--- src/rtl/huffman_stream_ctrl_if.sv ---
// Stream bundle for the Huffman controller: symbol input and packed-byte output.
// master = the environment (symbol source / byte sink), slave = the controller.
interface huffman_stream_ctrl_if;
    logic       in_valid;
    logic       in_ready;
    logic [6:0] in_ascii;
    logic [7:0] out_byte;
    logic       out_valid;
    logic       out_ready;
    logic       out_last;

    modport master (
        output in_valid, in_ascii, out_ready,
        input  in_ready, out_byte, out_valid, out_last
    );

    modport slave (
        input  in_valid, in_ascii, out_ready,
        output in_ready, out_byte, out_valid, out_last
    );
endinterface

--- src/rtl/huffman_stream_ctrl.sv ---
// Huffman stream controller: takes ASCII symbols, looks each one up in an
// external combinational code table, serialises the code MSB-first into a
// byte accumulator and emits packed bytes. Flush pads the last partial byte.
module huffman_stream_ctrl #(
    parameter int CODE_W = 10,
    parameter int LEN_W  = 4,
    parameter int CNT_W  = 16
) (
    input  logic                  clk,
    input  logic                  rst,
    huffman_stream_ctrl_if.slave  bus,
    input  logic                  flush,
    output logic                  flush_done,
    output logic [6:0]            tbl_ascii,
    input  logic [CODE_W-1:0]     tbl_code,
    input  logic [LEN_W-1:0]      tbl_len,
    output logic                  busy,
    output logic [CNT_W-1:0]      bit_count,
    output logic                  err
);

    typedef enum logic [2:0] {
        IDLE       = 3'd0,
        LOOKUP     = 3'd1,
        SHIFT      = 3'd2,
        EMIT       = 3'd3,
        FLUSH_EMIT = 3'd4
    } state_t;

    state_t            state_reg;
    logic [6:0]        tbl_ascii_reg;
    logic [CODE_W-1:0] code_reg;
    logic [LEN_W-1:0]  rem_reg;
    logic [7:0]        acc_reg;
    logic [3:0]        acc_cnt_reg;
    logic [CNT_W-1:0]  bit_count_reg;
    logic [7:0]        out_byte_reg;
    logic              out_valid_reg;
    logic              out_last_reg;
    logic              in_ready_reg;
    logic              busy_reg;
    logic              flush_done_reg;
    logic              err_reg;

    logic [LEN_W-1:0]  rem_next;
    logic [CODE_W-1:0] code_shifted;
    logic [7:0]        acc_next;
    logic [3:0]        acc_cnt_next;
    logic [7:0]        flush_byte;
    logic              len_bad;

    // Datapath helpers: next code bit, shifted accumulator, padded flush byte
    always_comb begin
        rem_next     = rem_reg - LEN_W'(1);
        code_shifted = code_reg >> rem_next;
        acc_next     = {acc_reg[6:0], code_shifted[0]};
        acc_cnt_next = acc_cnt_reg + 4'd1;
        // valid bits sit in the low acc_cnt positions; move them up to bit 7
        flush_byte   = acc_reg << (4'd8 - acc_cnt_reg);
        len_bad      = (tbl_len == '0) || (int'(tbl_len) > CODE_W);
    end

    // Control FSM with all outputs registered
    always_ff @(posedge clk) begin
        if (rst) begin
            state_reg      <= IDLE;
            tbl_ascii_reg  <= '0;
            code_reg       <= '0;
            rem_reg        <= '0;
            acc_reg        <= '0;
            acc_cnt_reg    <= '0;
            bit_count_reg  <= '0;
            out_byte_reg   <= '0;
            out_valid_reg  <= 1'b0;
            out_last_reg   <= 1'b0;
            in_ready_reg   <= 1'b1;
            busy_reg       <= 1'b0;
            flush_done_reg <= 1'b0;
            err_reg        <= 1'b0;
        end else begin
            flush_done_reg <= 1'b0;
            case (state_reg)
                IDLE: begin
                    // a symbol wins over a simultaneous flush request
                    if (bus.in_valid) begin
                        tbl_ascii_reg <= bus.in_ascii;
                        state_reg     <= LOOKUP;
                        in_ready_reg  <= 1'b0;
                        busy_reg      <= 1'b1;
                    end else if (flush && (acc_cnt_reg != 4'd0)) begin
                        out_byte_reg  <= flush_byte;
                        out_valid_reg <= 1'b1;
                        out_last_reg  <= 1'b1;
                        state_reg     <= FLUSH_EMIT;
                        in_ready_reg  <= 1'b0;
                        busy_reg      <= 1'b1;
                    end else if (flush) begin
                        flush_done_reg <= 1'b1;
                    end
                end

                LOOKUP: begin
                    code_reg <= tbl_code;
                    rem_reg  <= tbl_len;
                    if (len_bad) begin
                        err_reg      <= 1'b1;
                        state_reg    <= IDLE;
                        in_ready_reg <= 1'b1;
                        busy_reg     <= 1'b0;
                    end else begin
                        state_reg <= SHIFT;
                    end
                end

                SHIFT: begin
                    acc_reg       <= acc_next;
                    rem_reg       <= rem_next;
                    bit_count_reg <= bit_count_reg + CNT_W'(1);
                    if (acc_cnt_next == 4'd8) begin
                        out_byte_reg  <= acc_next;
                        out_valid_reg <= 1'b1;
                        acc_cnt_reg   <= 4'd0;
                        state_reg     <= EMIT;
                    end else begin
                        acc_cnt_reg <= acc_cnt_next;
                        if (rem_next == '0) begin
                            state_reg    <= IDLE;
                            in_ready_reg <= 1'b1;
                            busy_reg     <= 1'b0;
                        end
                    end
                end

                EMIT: begin
                    // byte is held until the sink takes it; remaining code bits wait
                    if (bus.out_ready) begin
                        out_valid_reg <= 1'b0;
                        if (rem_reg != '0) begin
                            state_reg <= SHIFT;
                        end else begin
                            state_reg    <= IDLE;
                            in_ready_reg <= 1'b1;
                            busy_reg     <= 1'b0;
                        end
                    end
                end

                FLUSH_EMIT: begin
                    if (bus.out_ready) begin
                        out_valid_reg  <= 1'b0;
                        out_last_reg   <= 1'b0;
                        acc_reg        <= '0;
                        acc_cnt_reg    <= '0;
                        flush_done_reg <= 1'b1;
                        state_reg      <= IDLE;
                        in_ready_reg   <= 1'b1;
                        busy_reg       <= 1'b0;
                    end
                end

                default: begin
                    state_reg    <= IDLE;
                    in_ready_reg <= 1'b1;
                    busy_reg     <= 1'b0;
                end
            endcase
        end
    end

    assign bus.in_ready  = in_ready_reg;
    assign bus.out_byte  = out_byte_reg;
    assign bus.out_valid = out_valid_reg;
    assign bus.out_last  = out_last_reg;
    assign tbl_ascii     = tbl_ascii_reg;
    assign busy          = busy_reg;
    assign bit_count     = bit_count_reg;
    assign flush_done    = flush_done_reg;
    assign err           = err_reg;

endmodule

--- src/flat_wrapper.sv ---
// flat-port wrapper written by rule: the top's interface ports become plain ports
module huffman_stream_ctrl_flat 
#(
    parameter int CODE_W = 10,
    parameter int LEN_W  = 4,
    parameter int CNT_W  = 16
)
  (clk, rst, flush, flush_done, tbl_ascii, tbl_code, tbl_len, busy, bit_count, err, bus_in_valid, bus_in_ascii, bus_out_ready, bus_in_ready, bus_out_byte, bus_out_valid, bus_out_last);
  huffman_stream_ctrl_if bus_i ();
  input  logic clk;
  input  logic rst;
  input  logic flush;
  output logic flush_done;
  output logic [6:0] tbl_ascii;
  input  logic [CODE_W-1:0] tbl_code;
  input  logic [LEN_W-1:0] tbl_len;
  output logic busy;
  output logic [CNT_W-1:0] bit_count;
  output logic err;
  input wire logic [$bits(bus_i.in_valid)-1:0] bus_in_valid;
  input wire logic [$bits(bus_i.in_ascii)-1:0] bus_in_ascii;
  input wire logic [$bits(bus_i.out_ready)-1:0] bus_out_ready;
  output wire logic [$bits(bus_i.in_ready)-1:0] bus_in_ready;
  output wire logic [$bits(bus_i.out_byte)-1:0] bus_out_byte;
  output wire logic [$bits(bus_i.out_valid)-1:0] bus_out_valid;
  output wire logic [$bits(bus_i.out_last)-1:0] bus_out_last;
  assign bus_i.in_valid = bus_in_valid;
  assign bus_i.in_ascii = bus_in_ascii;
  assign bus_i.out_ready = bus_out_ready;
  assign bus_in_ready = bus_i.in_ready;
  assign bus_out_byte = bus_i.out_byte;
  assign bus_out_valid = bus_i.out_valid;
  assign bus_out_last = bus_i.out_last;
  huffman_stream_ctrl #(.CODE_W(CODE_W), .LEN_W(LEN_W), .CNT_W(CNT_W)) u_core (.clk(clk), .rst(rst), .bus(bus_i), .flush(flush), .flush_done(flush_done), .tbl_ascii(tbl_ascii), .tbl_code(tbl_code), .tbl_len(tbl_len), .busy(busy), .bit_count(bit_count), .err(err));
endmodule
--- config.mk ---
export PLATFORM = ihp-sg13g2
export DESIGN_NAME = huffman_stream_ctrl_flat
export DESIGN_NICKNAME = d
export VERILOG_FILES = /design/src/rtl/huffman_stream_ctrl_if.sv /design/src/rtl/huffman_stream_ctrl.sv /design/src/flat_wrapper.sv
export SDC_FILE = /design/constraint.sdc
export NUM_CORES = 1
export LEC_CHECK = 0
export ABC_CLOCK_PERIOD_IN_PS = 2680
export BUFFER_PORTS_ARGS = -buffer_cell sg13g2_buf_2
export CAP_MARGIN = 20
export CORE_MARGIN = 17
export CORE_UTILIZATION = 55
export DETAILED_ROUTE_END_ITERATION = 12
export PLACE_DENSITY_LB_ADDON = 0.05
export SYNTH_ARGS = -nofsm -noshare
export SYNTH_HDL_FRONTEND = slang
export SYNTH_SLANG_ARGS = --single-unit
--- constraint.sdc ---
create_clock -name clk -period 2.68 [get_ports clk]
set_clock_uncertainty 0.1 [all_clocks]
set_input_delay 0.536 -clock clk [delete_from_list [all_inputs] [get_ports clk]]
set_output_delay 0.536 -clock clk [all_outputs]
set_load 0.005 [all_outputs]
Word level (Yosys, flattened, before mapping)

Index checks and enable logic that the tools add are counted.

$add $sub $neg: 4
Shift-type cells: 2
Magnitude comparators: 1
Multiplexer cells: 46
Equality and inequality tests: 17
Reduce and logical (&&, ||, !) cells: 21

Operators by type and width:

| cell                                           | count |
|---|---|
| two-way mux 8 bit                              | 4 |
| one-hot mux 8 bit (2 select lines)             | 2 |
| two-way mux 1 bit                              | 22 |
| two-way mux 3 bit                              | 6 |
| adder 16 x 1 -> 16 bit (second input constant) | 1 |
| one-hot mux 4 bit (2 select lines)             | 2 |
| one-hot mux 3 bit (5 select lines)             | 1 |
| AND reduction 4 bit                            | 3 |
| != test 2 x 1 -> 1 bit (second input constant) | 5 |
| != test 2 bit (second input constant)          | 5 |
| one-hot mux 1 bit (5 select lines)             | 2 |
| >> shifter 10 x 4 -> 1 bit                     | 1 |
| zero test 4 bit                                | 2 |
| two-way mux 4 bit                              | 2 |
| nonzero test 2 bit                             | 4 |
| nonzero test 4 bit                             | 2 |
| left shift 8 x 4 -> 8 bit                      | 1 |
| AND reduction 7 bit                            | 1 |
| == test 3 x 2 -> 1 bit (second input constant) | 2 |
| AND reduction 2 bit                            | 3 |
| AND reduction 5 bit                            | 1 |
| adder 4 x 1 -> 4 bit (second input constant)   | 1 |
| == test 4 bit (second input constant)          | 1 |
| > comparator 4 bit (second input constant)     | 1 |
| 14 further kinds                               | 16 |

Input port bits: 26
Output and inout port bits: 37
Word-level logic and storage cells: 105
Register bits: 66

Depth between registers and ports, before layout

Depth in word-level cells: 5
Depth in mapped cells: 9
Gate-level depth less buffers: 6

Least setup slack after synthesis

Ideal clock, no wire load.

Path type: input to register
Start point: in flush
End point: reg u_core.out_byte_reg[5] (netlist: u_core.bus.out_byte[5])
Arrival time: 1134 ps
Slack: 1319 ps
Buffers on the path: 0
Library setup time: 126 ps
Data required time: 2454 ps
Cell stages on the path: 5
Path through: nand2_1 -> nor4_1 -> nor2_2 -> or3_1 -> a21oi_1

Longest elaborated chain between the ends: 3

Ends and longest elaborated chain:

| what                                    | line                       | RTL |
|---|---|---|
| start: declaration                      | flat_wrapper.sv:12         | `input logic flush;` |
| logical AND 1 bit                       | huffman_stream_ctrl.sv:90  | `end else if (flush && (acc_cnt_reg != 4'd0)) begin` |
| != test 2 x 1 -> 1 bit (no source line) | -                          |  |
| AND reduction 4 bit (no source line)    | -                          |  |
| end signal: assignment                  | huffman_stream_ctrl.sv:91  | `out_byte_reg <= flush_byte;` |
| end signal: assignment                  | huffman_stream_ctrl.sv:120 | `out_byte_reg <= acc_next;` |
| end: declaration                        | huffman_stream_ctrl.sv:37  | `logic [7:0] out_byte_reg;` |

Every way passes these cells.
A chain may end at the register's enable or synchronous reset.

Worst setup path in the final report

Start point: reg u_core.acc_cnt_reg[1]
End point: reg u_core.out_byte_reg[5] (netlist: u_core.bus.out_byte[5])

Longest elaborated chain between the ends: 5
Elaborated cells between the ends (all ways): 12
Those cells by class: add/sub (2); eq/ne (3); shift (1); mux (3); reduce/logical (3)

Ends and longest elaborated chain:

| what                               | line                       | RTL |
|---|---|---|
| start: declaration                 | huffman_stream_ctrl.sv:35  | `logic [3:0] acc_cnt_reg;` |
| start signal: assignment           | huffman_stream_ctrl.sv:125 | `acc_cnt_reg <= acc_cnt_next;` |
| subtractor 4 bit                   | huffman_stream_ctrl.sv:59  | `flush_byte = acc_reg << (4'd8 - acc_cnt_reg);` |
| left shift 8 x 4 -> 8 bit          | huffman_stream_ctrl.sv:59  |  |
| two-way mux 8 bit                  | huffman_stream_ctrl.sv:90  |  |
| two-way mux 8 bit                  | huffman_stream_ctrl.sv:85  | `if (bus.in_valid) begin` |
| one-hot mux 8 bit (2 select lines) | huffman_stream_ctrl.sv:82  | `case (state_reg)` |

Parallel ways exist; a longest one is shown, timed or not. The select of a mux whose other input is x is not followed.

==> results.md <==
* Sink Count at 66
* #FFs+latches synth at 66
* P&R area growth vs syn at 23.2%
* Antenna violations before repair at 0
* Crit path max fanout at 8
* Worst Path Arrival at 1.65 ns
* RSZ-0062 raised after global routing: false
* First-pass GRT wire length at 19.1 mm
* Detailed placement HPWL at 9.27 mm
* WHS Path Cells at 2
* Peak VDD IR at 4830 uV
* Unique masters post-synth at 37
* # rows at 27
* Kind of critical path: register to register
* Largest net degree at the start of global routing at 17
* Clock root buffer: buf_4
* Ant diodes at 0
* Placed inst area at 7370 um2
* Reg area at roughly 3200 um2
* Vias in the first global route at 3120
* IO Pins at 63
* Hold Violations, Final at 0
* DP Worst Slack at 1.08 ns
* Peak Freq at about 640 MHz
* Nets at 561
* Worst setup margin at 1.13 ns
* Final period util at about 58%
* Critical Path RT at between 2 and 3 ns
* Max-fanout violation count at 1
* Pre-antenna DRT Iters at 4
* Setup crit start kind: register
* Mapped Cells at just under 400
* Number of buffers created by CTS at 17
* Vias per inst at roughly 5.6
* Status: finished, violations left
* Area occupied by multi-input gates at 2840 um2
* DR vias at approximately 3k
* Fillers at 539
* Die width at about 140 um
* Routed Wire Length at 11.8 mm
* Skew-Pair Late Insertion Delay at 0.33 ns
* Area leader, netlist: dfrbpq_1
* Power per cell area at 296 nW/um2
* Final Max Tran Viols at 0
* Clock transition at path regs at 0.03 ns
* Slew margin rel. at 84.8%
* Crit path time final at 1.55 ns
* Slew at the pin closest to its max-slew limit at 0.382 ns
* Ys flop type: dfrbpq_1
* # hold bufs at CTS at 0
* DIE AREA at 20000 um2
* I/O Buffers at between 60 and 70
* # Taps at 0
* H-tree lvl count at 4
* WL/cell at 21.5 um
* Core area at between 10000 and 15000 um2
* Final cell utilization of the core at ~72%
* Clk buf depth at 2
* Final instance area at 7840 um2
* Largest register FFs at 16
* Setup Buffers After CTS at 0
* CTS tree: done
* R2R cell count at 8
* Gr usage total at approximately 8.4%
* Remaining global-route overflow at 0
* Placer Congestion at 0.502
* Crit path capture type: register
* Post-DRT Antenna Nets at 0
* Leakage at 228 nW
* Pwr Total at between 2 and 2.5 mW
* Register area share after synthesis at 50.8%
* Share of the synthesized area in the top cell type at 50.8%
* Die height at 142 um
* Failing checks: fanout limit
* Synthesized area at 6370 um2
* Post-CTS resize count at 0
* Fin Setup TNS at 0 ns
* Effective utilization at floorplan at 58.3%
* Share of cells above drive strength 1 at 15.5%
* Hold WC Path Type: register to register
* Remaining DRCs at 0
* Syn_area_per_cell at 16.4 um2
* Setup-failing EPs final at 0
* Max cap viols at 0
* Initial DRC count at 233
* Dominant cells by area after synthesis: dfrbpq_1, a21oi_1, nand2_1
* Synth Warn # at 1
-- cell usage in the layout (no fill, tap or decap), drive strengths merged --
cell	n
a21o	4
a21oi	46
a221oi	12
a22oi	14
and2	5
and3	1
and4	2
buf	106
dfrbpq	66
inv	25
mux2	3
mux4	5
nand2	54
nand2b	5
nand3	12
nand3b	3
nand4	3
nor2	51
nor2b	7
nor3	13
nor4	5
o21ai	15
or2	3
or3	3
or4	2
tiehi	66
xnor2	5
xor2	11
-- cells in the mapped netlist, types with 2 or more instances --
library cell / n
a21o_1: 4
nand2b_1: 5
inv_1: 10
nand3b_1: 3
buf_2: 6
o21ai_1: 15
nor2b_1: 6
nor3_1: 12
nand3_1: 12
nor2_1: 50
or2_1: 3
mux2_1: 3
dfrbpq_1: 66
xor2_1: 11
nand2_1: 53
buf_1: 18
or4_1: 2
a21oi_1: 46
and4_1: 2
nand4_1: 3
a221oi_1: 12
or3_1: 3
nor4_1: 4
mux4_1: 5
a22oi_1: 14
and2_1: 5
xnor2_1: 5
-- layer usage --
layer   part of all wire, %  global-route usage [%]  routed length (um)
Metal3                   44                    13.3                5190
Metal2                   53                    21.1                6240
Metal5                    0                       0                   0
Metal4                  2.9                       0                 337
-- final cells by class --
class,count,share of cell area (%)
inverters,11,0.787
multi-input cells,284,36.2
tie cells,66,6.11
clock inverters,14,0.972
flip-flops and latches,66,41.2
clock buffers,17,5.00
repair buffers,89,9.67
-- stage by stage --
stage	std cells	hold slack [ns]
global route	547	0.200
CTS	547	0.188
floorplan	453	0.169
detailed placement	516	0.179
global placement	516	0.174
finish	547	0.182
-- critical path, stage by stage, from the launching register on --
cell and delay [ns]:
dfrbpq_1 0.23, buf_1 0.15, or4_1 0.15, nand2_1 0.08
nor4_1 0.22, nor2_2 0.10, buf_1 0.15, or3_1 0.18
a21oi_1 0.07
-- logic make-up (layout without fill, tap and decap cells) --
logic type	Yosys count	count (layout)	share of synthesized area, %
simple gates	169	169	22.5
compound gates	91	91	14.6
flops	66	66	50.8
buf+inv	37	131	4.47
xor+xnor	16	16	3.65
mux	8	8	3.85
other cells	1	66	0.114
-- final timing paths --
check | slack, ns | start | end
max | 1.13 | u_core.acc_cnt_reg[1] | u_core.bus.out_byte[5]
max reg2reg | 1.13 | u_core.acc_cnt_reg[1] | u_core.bus.out_byte[5]
min reg2reg | 0.18 | u_core.err | u_core.err
min | 0.18 | u_core.err | u_core.err
-- power breakdown --
part	switching, mW	internal [mW]
Sequential	0.0193	1.38
Clock	0.280	0.464
Combinational	0.104	0.0722
Total	0.403	1.92
(Power assumes the default switching activity.)
